==> src/rtl/spi_master_packet_rx_if.sv <==
// Bus bundle between the SPI packet reader and its user / SPI slave.
// Carries the start/busy handshake, the four SPI pins and the decoded packet fields.
interface spi_master_packet_rx_if;
    logic               start;
    logic               busy;
    logic               cs_n;
    logic               sck;
    logic               sdo;
    logic               sdi;
    logic               pkt_valid;
    logic               hdr_err;
    logic               quat1_valid;
    logic               gyro1_valid;
    logic signed [15:0] quat1_w;
    logic signed [15:0] quat1_x;
    logic signed [15:0] quat1_y;
    logic signed [15:0] quat1_z;
    logic signed [15:0] gyro1_x;
    logic signed [15:0] gyro1_y;
    logic signed [15:0] gyro1_z;

    // Reader side: drives the SPI pins and publishes the packet.
    modport master (
        input  start,
        input  sdi,
        output busy,
        output cs_n,
        output sck,
        output sdo,
        output pkt_valid,
        output hdr_err,
        output quat1_valid,
        output gyro1_valid,
        output quat1_w,
        output quat1_x,
        output quat1_y,
        output quat1_z,
        output gyro1_x,
        output gyro1_y,
        output gyro1_z
    );

    // Requester / slave side: issues start, returns MISO, consumes the packet.
    modport slave (
        output start,
        output sdi,
        input  busy,
        input  cs_n,
        input  sck,
        input  sdo,
        input  pkt_valid,
        input  hdr_err,
        input  quat1_valid,
        input  gyro1_valid,
        input  quat1_w,
        input  quat1_x,
        input  quat1_y,
        input  quat1_z,
        input  gyro1_x,
        input  gyro1_y,
        input  gyro1_z
    );
endinterface

==> src/rtl/spi_master_packet_rx.sv <==
// SPI Mode 0 master that reads one 16-byte sensor packet per start request:
// header, quaternion w/x/y/z, gyro x/y/z, flags. Bits arrive MSB first and are
// sampled at the end of each sck high phase. A good header publishes the fields
// with a pkt_valid pulse; a bad header pulses hdr_err and keeps the old fields.
module spi_master_packet_rx #(
    parameter int          CLK_DIV  = 4,
    parameter int          CS_SETUP = 4,
    parameter int          CS_HOLD  = 4,
    parameter logic [7:0]  HEADER   = 8'hAA
) (
    input  logic                    clk,
    input  logic                    rst_n,
    spi_master_packet_rx_if.master  link
);

    typedef enum logic [2:0] {
        IDLE,
        SETUP,
        XFER,
        HOLD,
        DONE
    } state_t;

    localparam logic [15:0] DIV_LAST   = 16'(CLK_DIV - 1);
    localparam logic [15:0] SETUP_LAST = 16'(CS_SETUP - 1);
    localparam logic [15:0] HOLD_LAST  = 16'(CS_HOLD - 1);

    state_t       state;
    logic [15:0]  cnt;        // cycles spent in the current SETUP/HOLD window or sck phase
    logic [6:0]   bit_cnt;    // bits already shifted in during XFER
    logic [127:0] shift_reg;
    logic         sdi_p0;
    logic         sdi_p1;

    // Big-endian 16-bit word starting at byte index 'pair' of the packet.
    function automatic logic signed [15:0] word_at(input logic [127:0] sr, input int pair);
        return $signed(16'(sr >> (112 - 8 * pair)));
    endfunction

    // Two-flop synchronizer for the asynchronous MISO pin.
    always_ff @(posedge clk) begin
        if (!rst_n) begin
            sdi_p0 <= 1'b0;
            sdi_p1 <= 1'b0;
        end else begin
            sdi_p0 <= link.sdi;
            sdi_p1 <= sdi_p0;
        end
    end

    // Transfer sequencer with registered SPI pins, handshake and packet outputs.
    always_ff @(posedge clk) begin
        if (!rst_n) begin
            state            <= IDLE;
            cnt              <= '0;
            bit_cnt          <= '0;
            shift_reg        <= '0;
            link.cs_n        <= 1'b1;
            link.sck         <= 1'b0;
            link.sdo         <= 1'b0;
            link.busy        <= 1'b0;
            link.pkt_valid   <= 1'b0;
            link.hdr_err     <= 1'b0;
            link.quat1_valid <= 1'b0;
            link.gyro1_valid <= 1'b0;
            link.quat1_w     <= '0;
            link.quat1_x     <= '0;
            link.quat1_y     <= '0;
            link.quat1_z     <= '0;
            link.gyro1_x     <= '0;
            link.gyro1_y     <= '0;
            link.gyro1_z     <= '0;
        end else begin
            // Result strobes are single-cycle; MOSI only ever carries dummy zeros.
            link.pkt_valid <= 1'b0;
            link.hdr_err   <= 1'b0;
            link.sdo       <= 1'b0;

            case (state)
                IDLE: begin
                    cnt     <= '0;
                    bit_cnt <= '0;
                    if (link.start) begin
                        state     <= SETUP;
                        link.cs_n <= 1'b0;
                        link.busy <= 1'b1;
                    end
                end

                SETUP: begin
                    if (cnt == SETUP_LAST) begin
                        cnt   <= '0;
                        state <= XFER;
                    end else begin
                        cnt <= cnt + 16'd1;
                    end
                end

                XFER: begin
                    if (cnt == DIV_LAST) begin
                        cnt <= '0;
                        if (!link.sck) begin
                            link.sck <= 1'b1;
                        end else begin
                            // End of the high phase: the slave's bit has had the whole
                            // phase to cross the synchronizer, so capture it now.
                            link.sck  <= 1'b0;
                            shift_reg <= {shift_reg[126:0], sdi_p1};
                            bit_cnt   <= bit_cnt + 7'd1;
                            if (bit_cnt == 7'd127) begin
                                state <= HOLD;
                            end
                        end
                    end else begin
                        cnt <= cnt + 16'd1;
                    end
                end

                HOLD: begin
                    if (cnt == HOLD_LAST) begin
                        cnt       <= '0;
                        link.cs_n <= 1'b1;
                        state     <= DONE;
                    end else begin
                        cnt <= cnt + 16'd1;
                    end
                end

                DONE: begin
                    state     <= IDLE;
                    link.busy <= 1'b0;
                    if (shift_reg[127:120] == HEADER) begin
                        link.quat1_w     <= word_at(shift_reg, 1);
                        link.quat1_x     <= word_at(shift_reg, 3);
                        link.quat1_y     <= word_at(shift_reg, 5);
                        link.quat1_z     <= word_at(shift_reg, 7);
                        link.gyro1_x     <= word_at(shift_reg, 9);
                        link.gyro1_y     <= word_at(shift_reg, 11);
                        link.gyro1_z     <= word_at(shift_reg, 13);
                        link.quat1_valid <= shift_reg[0];
                        link.gyro1_valid <= shift_reg[1];
                        link.pkt_valid   <= 1'b1;
                    end else begin
                        // Keep the last good packet visible; only report the error.
                        link.hdr_err <= 1'b1;
                    end
                end

                default: begin
                    state     <= IDLE;
                    link.cs_n <= 1'b1;
                    link.sck  <= 1'b0;
                    link.busy <= 1'b0;
                end
            endcase
        end
    end

endmodule

==> src/flat_wrapper.sv <==
// flat-port wrapper written by rule: the top's interface ports become plain ports
module spi_master_packet_rx_flat 
#(
    parameter int          CLK_DIV  = 4,
    parameter int          CS_SETUP = 4,
    parameter int          CS_HOLD  = 4,
    parameter logic [7:0]  HEADER   = 8'hAA
)
  (clk, rst_n, link_start, link_sdi, link_busy, link_cs_n, link_sck, link_sdo, link_pkt_valid, link_hdr_err, link_quat1_valid, link_gyro1_valid, link_quat1_w, link_quat1_x, link_quat1_y, link_quat1_z, link_gyro1_x, link_gyro1_y, link_gyro1_z);
  spi_master_packet_rx_if link_i ();
  input  logic clk;
  input  logic rst_n;
  input wire logic [$bits(link_i.start)-1:0] link_start;
  input wire logic [$bits(link_i.sdi)-1:0] link_sdi;
  output wire logic [$bits(link_i.busy)-1:0] link_busy;
  output wire logic [$bits(link_i.cs_n)-1:0] link_cs_n;
  output wire logic [$bits(link_i.sck)-1:0] link_sck;
  output wire logic [$bits(link_i.sdo)-1:0] link_sdo;
  output wire logic [$bits(link_i.pkt_valid)-1:0] link_pkt_valid;
  output wire logic [$bits(link_i.hdr_err)-1:0] link_hdr_err;
  output wire logic [$bits(link_i.quat1_valid)-1:0] link_quat1_valid;
  output wire logic [$bits(link_i.gyro1_valid)-1:0] link_gyro1_valid;
  output wire logic [$bits(link_i.quat1_w)-1:0] link_quat1_w;
  output wire logic [$bits(link_i.quat1_x)-1:0] link_quat1_x;
  output wire logic [$bits(link_i.quat1_y)-1:0] link_quat1_y;
  output wire logic [$bits(link_i.quat1_z)-1:0] link_quat1_z;
  output wire logic [$bits(link_i.gyro1_x)-1:0] link_gyro1_x;
  output wire logic [$bits(link_i.gyro1_y)-1:0] link_gyro1_y;
  output wire logic [$bits(link_i.gyro1_z)-1:0] link_gyro1_z;
  assign link_i.start = link_start;
  assign link_i.sdi = link_sdi;
  assign link_busy = link_i.busy;
  assign link_cs_n = link_i.cs_n;
  assign link_sck = link_i.sck;
  assign link_sdo = link_i.sdo;
  assign link_pkt_valid = link_i.pkt_valid;
  assign link_hdr_err = link_i.hdr_err;
  assign link_quat1_valid = link_i.quat1_valid;
  assign link_gyro1_valid = link_i.gyro1_valid;
  assign link_quat1_w = link_i.quat1_w;
  assign link_quat1_x = link_i.quat1_x;
  assign link_quat1_y = link_i.quat1_y;
  assign link_quat1_z = link_i.quat1_z;
  assign link_gyro1_x = link_i.gyro1_x;
  assign link_gyro1_y = link_i.gyro1_y;
  assign link_gyro1_z = link_i.gyro1_z;
  spi_master_packet_rx #(.CLK_DIV(CLK_DIV), .CS_SETUP(CS_SETUP), .CS_HOLD(CS_HOLD), .HEADER(HEADER)) u_core (.clk(clk), .rst_n(rst_n), .link(link_i));
endmodule
==> config.mk <==
export PLATFORM = asap7
export DESIGN_NAME = spi_master_packet_rx_flat
export DESIGN_NICKNAME = d
export VERILOG_FILES = /design/src/rtl/spi_master_packet_rx_if.sv /design/src/rtl/spi_master_packet_rx.sv /design/src/flat_wrapper.sv
export SDC_FILE = /design/constraint.sdc
export NUM_CORES = 1
export LEC_CHECK = 0
export ABC_AREA = 1
export BUFFER_PORTS_ARGS = -buffer_cell BUFx2_ASAP7_75t_R
export CAP_MARGIN = 0
export CORE_AREA = 1.5 1.5 20.3 20.5
export CORNER = TC
export CTS_BUF_LIST = BUFx4_ASAP7_75t_R BUFx8_ASAP7_75t_R
export DETAILED_ROUTE_END_ITERATION = 10
export DIE_AREA = 0 0 21.8 22
export PLACE_DENSITY = 0.72
export SLEW_MARGIN = 20
export SYNTH_ARGS = -nofsm -noshare
export SYNTH_HDL_FRONTEND = slang
export SYNTH_SLANG_ARGS = --single-unit
export TNS_END_PERCENT = 20
==> constraint.sdc <==
# times in ps, capacitances in fF
create_clock -name clk -period 350 [get_ports clk]
set_clock_uncertainty 20 [all_clocks]
set_input_delay 105 -clock clk [delete_from_list [all_inputs] [get_ports clk]]
set_output_delay 105 -clock clk [all_outputs]
set_load 5 [all_outputs]
### Yosys cells after proc, flatten, opt, wreduce, memory -nomap -nowiden

Index checks and enable logic that the tools add are counted.

| cells by class | value |
|---|---|
| reduce and logical (&&, ||, !) cells | 14 |
| mux-type cells | 22 |
| equal/unequal tests | 13 |
| add/subtract/negate cells | 2 |
| bitwise logic cells | 3 |

Operators with widths:

| kind | number |
|---|---|
| $pmux 16 s2 | 1 |
| $mux 3 | 6 |
| $add 16x1->16 const B | 1 |
| $eq 16x2->1 const B | 1 |
| $mux 16 | 1 |
| $mux 7 | 2 |
| $pmux 7 s2 | 1 |
| $pmux 3 s4 | 1 |
| $ne 2x1->1 const B | 5 |
| $reduce_and 3->1 | 3 |
| $eq 8x8->1 const B | 1 |
| $reduce_and 2->1 | 4 |
| $add 7x1->7 const B | 1 |
| $eq 7x7->1 const B | 1 |
| $mux 1 | 7 |
| $eq 3x2->1 const B | 2 |
| $reduce_and 6->1 | 1 |
| $reduce_or 3->1 | 2 |
| $pmux 1 s2 | 2 |
| $reduce_bool 2->1 | 2 |
| $reduce_or 4->1 | 1 |
| $eq 3x1->1 const B | 1 |
| $eq 3x3->1 const B | 1 |
| $logic_not 3->1 | 1 |
| other kinds (3) | 5 |

| storage, ports and cells | value |
|---|---|
| bits in registers | 275 |
| input port bits | 4 |
| output and inout bits | 120 |
| word-level logic and storage cells | 74 |

### Depth between registers and ports, before layout

Gate-level depths: netlist of run 1.

| logic depth | value |
|---|---|
| depth after elaboration | 5 |
| mapped depth | 11 |

### Least setup slack after synthesis of run 1

OpenSTA, ideal clock, no wires.

| timing path | value |
|---|---|
| kind | register -> register |
| start point | reg u_core.state[0] |
| end point | reg, netlist name u_core.link.gyro1_x[0] |
| stages on the path, launching flop included | 8 |
| slack | 51.5 ps |
| data required time | 312.0 ps |
| path buffers | 2 |
| arrival | 260.5 ps |
| cell sequence | DFFHQNx1 > NAND2x2 > NOR2x1 > AND3x2 > INVx2 > BUFx2 > BUFx2 > OA21x2 |

| on the way | value |
|---|---|
| cells in the longest elaborated chain, start to end | 2 |

RTL lines:

| item | line | source |
|---|---|---|
| start, declared | spi_master_packet_rx.sv:28 | `state_t state;` |
| start signal, assigned | spi_master_packet_rx.sv:54 | `state <= IDLE;` |
| start signal, assigned | spi_master_packet_rx.sv:84 | `state <= SETUP;` |
| start signal, assigned | spi_master_packet_rx.sv:93 | `state <= XFER;` |
| $eq 3x3->1 | spi_master_packet_rx.sv:79 | `case (state)` |
| $reduce_and 2->1 (no source line) | n/a |  |

No other way between the ends.
A chain may end at the register's enable or synchronous reset.

### Final worst setup path of run 1

| timing path | value |
|---|---|
| start point | reg u_core.cnt[0] |
| end point | reg u_core.shift_reg[30] |

| on the way | value |
|---|---|
| cells in the longest elaborated chain, start to end | 2 |

RTL lines:

| item | line | source |
|---|---|---|
| start, declared | spi_master_packet_rx.sv:29 | `logic [15:0] cnt;` |
| start signal, assigned | spi_master_packet_rx.sv:95 | `cnt <= cnt + 16'd1;` |
| start signal, assigned | spi_master_packet_rx.sv:115 | `cnt <= cnt + 16'd1;` |
| start signal, assigned | spi_master_packet_rx.sv:125 | `cnt <= cnt + 16'd1;` |
| $eq 16x2->1 | spi_master_packet_rx.sv:100 | `if (cnt == DIV_LAST) begin` |
| $reduce_and 3->1 (no source line) | n/a |  |
| end signal, assigned | spi_master_packet_rx.sv:108 | `shift_reg <= {shift_reg[126:0], sdi_p1};` |
| end, declared | spi_master_packet_rx.sv:31 | `logic [127:0] shift_reg;` |

No other way between the ends.

==> results of run 1 <==
==> cell type report <==
class                   instances  area [sq um]  share of cell area, %
clock buffers                  54         8.354                  4.331
clock inverters                 4        0.2624                 0.1361
inverters                     270         12.15                  6.296
multi-input cells             641         73.09                  37.89
flip-flops and latches        275         80.20                  41.58
well taps                     138         4.024                  2.086
tie cells                       1       0.04374                0.02268
repair buffers                170         14.77                  7.657
==> where the power goes <==
part | internal [mW] | total [mW] | switching (mW)
combinational | 0.0584 | 0.174 | 0.115
clock | 0.453 | 0.776 | 0.323
sequential | 0.949 | 0.958 | 0.00916
==> stage by stage <==
stage / total power [mW] / TNS (ps) / setup slack [ps] / area [sq um]
floorplan: 1.139 / 0 / 51.54 / 173.7
global placement: 1.159 / 0 / 25.33 / 183.8
detailed placement: 1.160 / 0 / 20.71 / 183.8
CTS: 1.918 / 0 / 6.494 / 192.4
global route: 1.960 / -149.0 / -12.60 / 192.9
finish: 1.908 / -1.018 / -0.6271 / 192.9
==> worst min path at each step <==
stage / startpoint / end / slack [ps]
2_1_floorplan: u_core.sdi_p0$_SDFF_PN0_ / u_core.sdi_p1$_SDFF_PN0_ / 29
3_3_place_gp: u_core.sdi_p0$_SDFF_PN0_ / u_core.sdi_p1$_SDFF_PN0_ / 31
3_5_place_dp: u_core.sdi_p0$_SDFF_PN0_ / u_core.sdi_p1$_SDFF_PN0_ / 31
4_1_cts: link_sdi / u_core.sdi_p0$_SDFF_PN0_ / 8
5_1_grt: link_sdi / u_core.sdi_p0$_SDFF_PN0_ / 4
6_report: link_sdi / u_core.sdi_p0$_SDFF_PN0_ / 12
==> cell families (layout without fill, tap and decap cells) <==
group | after synthesis | after routing | synth area share, %
flops | 275 | 275 | 46.17
xor+xnor | 2 | 2 | 0.1847
buf+inv | 355 | 498 | 11.82
compound gates | 399 | 399 | 29.13
other cells | 1 | 1 | 0.02518
simple gates | 240 | 240 | 12.67
==> per-layer routing <==
layer	share of wire (%)	track usage [%]
M7	0	0
M6	0	0
M5	3.1	1.675
M4	6.5	1.993
M3	47	14.47
M2	43	18.00
==> synth_stat cells (7+ instances only) <==
| cell type | count |
|---|---|
| DFFHQNx1 | 275 |
| INVx1 | 263 |
| OA21x2 | 230 |
| NOR2x1 | 142 |
| AOI211x1 | 131 |
| BUFx2 | 53 |
| NAND2x1 | 28 |
| AND2x2 | 20 |
| AOI21x1 | 19 |
| AND3x1 | 18 |
| BUFx6f | 17 |
| BUFx4f | 9 |
| OAI21x1 | 9 |
| AO21x1 | 8 |
| NAND2x2 | 7 |
| OR3x1 | 7 |
==> what timing repair did <==
item,CTS,global route
setup endpoints to repair,0,25
gates resized for setup,0,5
setup buffers,0,3
==> flow_summary.toml, run 1 <==
[cells_and_area]
fin_util_pct = 55.26
drive_above_1_share_pct = 36.04
fin_cells = 1553
final_common_cell = "DFFHQNx1"
fill_cells = 1759
layout_common_cells = "DFFHQNx1 (274), INVx1 (262), OA21x2 (230)"
fin_nets = 1397
largest_reg_flops = 128
n_antenna_cell = 0
areaGrowthSynthToFinish_pct = 11.06

[grt]
grt_pass1_wl_um = 4858
grt_pass1_vias = 9826
grt_start_max_net_pins = 73
grt-ovfl-total = 0
grtUsageTotal_pct = 7.424

[clocking]
cts_tree = "done"
ctsHoldBuffers = 0
clockRootBuffer = "BUFx4"
clock_latency_ps = 92
clockBufferDepth = 3
htreeDepth = 2
clk_pin_slew_ps = 16
cts-buffers-inserted = 34
cts_sinks = 275

[outcome]
run_status = "complete, but fails checks"
violations = "negative setup slack"

[logic_synthesis]
synth.top_cell.area_share_pct = 46.17
avgSynthCellArea_sq_um = 0.1365
seq_area_frac_synth_pct = 46.17
synth_top_area_cell = "DFFHQNx1"
ys.flop_type = "DFFHQNx1"
synth_cells = 1272
synthArstFlopShare_pct = 0
synth_area_sq_um = 173.7
ys_warn_count = 1
synth_cell_type_count = 32
synth_area_leaders = "DFFHQNx1 (46%), OA21x2 (14%), AOI211x1 (13%)"
synth_nets = 1276
synth-seq-cells = 275

[die]
fp.dieW_um = 21.80
die_y_um = 22
core_area_sq_um = 349.1
row_count = 69
die-area_sq_um = 479.6
initial_utilization_pct = 49.75
io_pins = 124

[hold_path]
whs_path_depth = 2
hp-class = "in2reg"

[detailed_routing]
dr_wl_m3_um = 1388
wl_per_cell_um = 1.905
drt_iter0_markers = 185
firstDrtPassIters = 3
wl_m4_um = 192
m2_length_um = 1286
vias = 10380
viasPerCell = 6.681
antenna_left = 0
routed_wl_um = 2959
drc_errors = 0

[placement]
place_hpwl_um = 2005
globalplace.congestion = 0.5501
portBuffers = 122
dp_cells = 1492

[timing]
fin_ws_ps = -0.6271
min_period_over_period_pct = 100.2
setup_viol = 2
fmax_mhz = 2852
period_needed_ps = 350.6
drv_slew = 0
rsz0062_at_grt = "true"
tightest_slew_ps = 135.4
hold_violations = 0
slew_headroom_pct = 57.68
finalHoldWorstSlack_ps = 12.31

[power]
ir_worst_vdd_mv = 2.558
p_leak_nw = 192.1
power.density_nw_per_um2 = 9891

[critical_path]
startpoint = "u_core.cnt[0]$_SDFFE_PN0P_"
r2r_slack_ps = -0.6
crit_family = "simple AND/OR/NAND/NOR gates"
cp_cell_sequence = "INVx4 -> NAND2x2 -> NOR2x2 -> NAND2x2 -> NOR2x2 -> NAND2x2 -> NOR2x2 -> BUFx24 -> NOR2x1 -> AOI211x1"
ff2ff_path_depth = 10
crit_arrival_ps = 409
crit_type = "reg2reg"
r2r_start = "u_core.cnt[0]$_SDFFE_PN0P_"
crit_slowest_cell = "DFFHQNx1"
crit_buf_inv = 2
cpPeakStageDelay_ps = 68
cp-endpoint = "u_core.shift_reg[30]$_SDFFE_PN0P_"
critical_path_cell_count = 10
reg2reg_to = "u_core.shift_reg[30]$_SDFFE_PN0P_"
path_max_fanout = 72
cp-end-kind = "flip-flop"
required_ps = 409
crit_path_start_kind = "flip-flop"

[flow_run]
maxCapViolations = 0
(Power assumes the default switching activity.)
==> inputs of run 2 (changes only) <==
--- a/config.mk
+++ b/config.mk
@@ -18,4 +18,3 @@
 export SYNTH_ARGS = -nofsm -noshare
 export SYNTH_HDL_FRONTEND = slang
 export SYNTH_SLANG_ARGS = --single-unit
-export TNS_END_PERCENT = 20
==> run 2 against run 1 <==
Against the previous run: the run still ends with negative setup slack unresolved; global-route usage unchanged; final cell count about the same; worst setup slack got worse by 0.51 ps; first-iteration DRC count is 1.6% higher; register-to-register slack barely moved.
==> flow_summary.toml, run 2 (synthesized netlist as in run 1, its figures left out) <==
[power]
switchingPower_mw = 0.4472
swShare_pct = 23.44
p_leak_nw = 192.3
power.density_nw_per_um2 = 9885
internal_power_mw = 1.460
p_comb_share_pct = 9.1
ir_worst_vdd_mv = 2.564
p_seq_share_pct = 50.2
pwr-share-clk_pct = 40.7

[die]
fp.dieW_um = 21.80
die-area_sq_um = 479.6
die_y_um = 22
initial_utilization_pct = 49.75
core_area_sq_um = 349.1
row_count = 69
io_pins = 124

[timing]
tns_ps = -1.686
setup_viol = 2
rsz0062_at_grt = "true"
drv_slew = 0
fin_ws_ps = -1.139
min_period_over_period_pct = 100.3
hold_violations = 0
period_needed_ps = 351.1
slew_headroom_pct = 56.78
tightest_slew_ps = 138.3
fmax_mhz = 2848

[detailed_routing]
vias = 10340
wl_per_cell_um = 1.902
firstDrtPassIters = 4
dr_wl_m3_um = 1372
routed_wl_um = 2955
m2_length_um = 1284
antenna_left = 0
viasPerCell = 6.653
drt_iter0_markers = 188
wl_m4_um = 195
drc_errors = 0

[hold_path]
whs_path_depth = 2
whs_endpoint = "u_core.sdi_p0$_SDFF_PN0_"
hp-class = "in2reg"
holdCritStartpoint = "link_sdi"

[critical_path]
crit_type = "reg2reg"
reg2reg_to = "u_core.shift_reg[26]$_SDFFE_PN0P_"
cp_cell_sequence = "INVx4 -> NAND2x2 -> NOR2x2 -> NAND2x2 -> NOR2x2 -> NAND2x2 -> NOR2x2 -> BUFx24 -> NOR2x1 -> AOI211x1"
crit_buf_inv = 2
required_ps = 408
ff2ff_path_depth = 10
cp-end-kind = "flip-flop"
r2r_slack_ps = -1
crit_slowest_cell = "DFFHQNx1"
r2r_start = "u_core.cnt[0]$_SDFFE_PN0P_"
crit_path_start_kind = "flip-flop"
cpPeakStageDelay_ps = 68
crit_arrival_ps = 409
path_max_fanout = 72
crit_family = "simple AND/OR/NAND/NOR gates"

[clocking]
clockRootBuffer = "BUFx4"
clock_latency_ps = 92
cts_sinks = 275
ctsHoldBuffers = 0
clk_pin_slew_ps = 16
htreeDepth = 2
clockBufferDepth = 3
cts_tree = "done"
cts-buffers-inserted = 34

[outcome]
violations = "negative setup slack"
run_status = "complete, but fails checks"

[flow_run]
maxCapViolations = 0

[cells_and_area]
fin_nets = 1398
largest_reg_flops = 128
final_common_cell = "DFFHQNx1"
n_antenna_cell = 0
layout_common_cells = "DFFHQNx1 (274), INVx1 (262), OA21x2 (230)"
final_area_sq_um = 193.0
fin_util_pct = 55.28
drive_above_1_share_pct = 36.09
areaGrowthSynthToFinish_pct = 11.11

[placement]
globalplace.congestion = 0.5501
dpl_cell_area_sq_um = 183.8
place_hpwl_um = 2005
portBuffers = 122
dp_worst_setup_slack_ps = 20.71

[grt]
grt-ovfl-total = 0
grt_pass1_vias = 9826
grt_start_max_net_pins = 73
grt_pass1_wl_um = 4858
grtUsageTotal_pct = 7.424
-- run 2: through the flow --
step	hold slack, ps	power (mW)	instances
after floorplan	28.86	1.139	1272
after global placement	31.02	1.159	1492
after detailed placement	31.04	1.160	1492
after CTS	7.782	1.918	1550
after global routing	4.479	1.960	1554
final	12.32	1.908	1554
-- run 2: worst max-delay path by stage --
stage                                             from                             endpoint  slack, ps  cells past startpoint
after global placement      u_core.cnt[8]$_SDFFE_PN0P_     u_core.shift_reg[7]$_SDFFE_PN0P_         25                      9
after CTS                 u_core.link.sck$_SDFFE_PN0P_                             link_sck          6                      2
final                       u_core.cnt[0]$_SDFFE_PN0P_    u_core.shift_reg[26]$_SDFFE_PN0P_         -1                     10
after floorplan           u_core.state[0]$_SDFFE_PN0P_  u_core.link.gyro1_x[0]$_SDFFE_PN0P_         52                      7
after detailed placement   u_core.cnt[11]$_SDFFE_PN0P_     u_core.shift_reg[7]$_SDFFE_PN0P_         21                      9
after global routing        u_core.cnt[0]$_SDFFE_PN0P_    u_core.shift_reg[30]$_SDFFE_PN0P_        -11                     10
-- run 2: cell type report --
type                            count  area (sq um)
Clock buffer                       54         8.354
Fill cell                        1759         156.1
Timing Repair Buffer              171         14.86
Multi-Input combinational cell    641         73.09
Clock inverter                      4        0.2624
Tap cell                          138         4.024
Inverter                          270         12.15
Tie cell                            1       0.04374
Sequential cell                   275         80.20
-- run 2: power groups by stage --
stage / Clock [mW] / Combinational, mW / Sequential, mW
detailed placement: 0 / 0.172 / 0.988
finish: 0.776 / 0.174 / 0.958
floorplan: 0 / 0.152 / 0.988
global route: 0.820 / 0.183 / 0.956
global placement: 0 / 0.171 / 0.988
CTS: 0.787 / 0.173 / 0.958
-- run 2: layer usage --
| metal | part of all wire [%] | vias up | GRT usage [%] |
|---|---|---|---|
| M7 | 0 | - | 0 |
| M6 | 0 | 0 | 0 |
| M5 | 3.5 | 0 | 1.675 |
| M4 | 6.6 | 120 | 1.993 |
| M3 | 46 | 368 | 14.47 |
| M2 | 43 | 5557 | 18.00 |
| M1 | - | 4294 | - |
-- run 2: repair_timing --
item                                    in CTS  in global routing
endpoints found under the setup margin       0                 25
setup buffers                                0                  4
gates resized for setup                      0                  5
-- run 2: worst reg2reg max path, stage delays in order, from the launching register on --
cell      delay [ps]
DFFHQNx1          68
INVx4             16
NAND2x2           19
NOR2x2            14
NAND2x2           16
NOR2x2            21
NAND2x2           19
NOR2x2            25
BUFx24            38
NOR2x1            67
AOI211x1          16
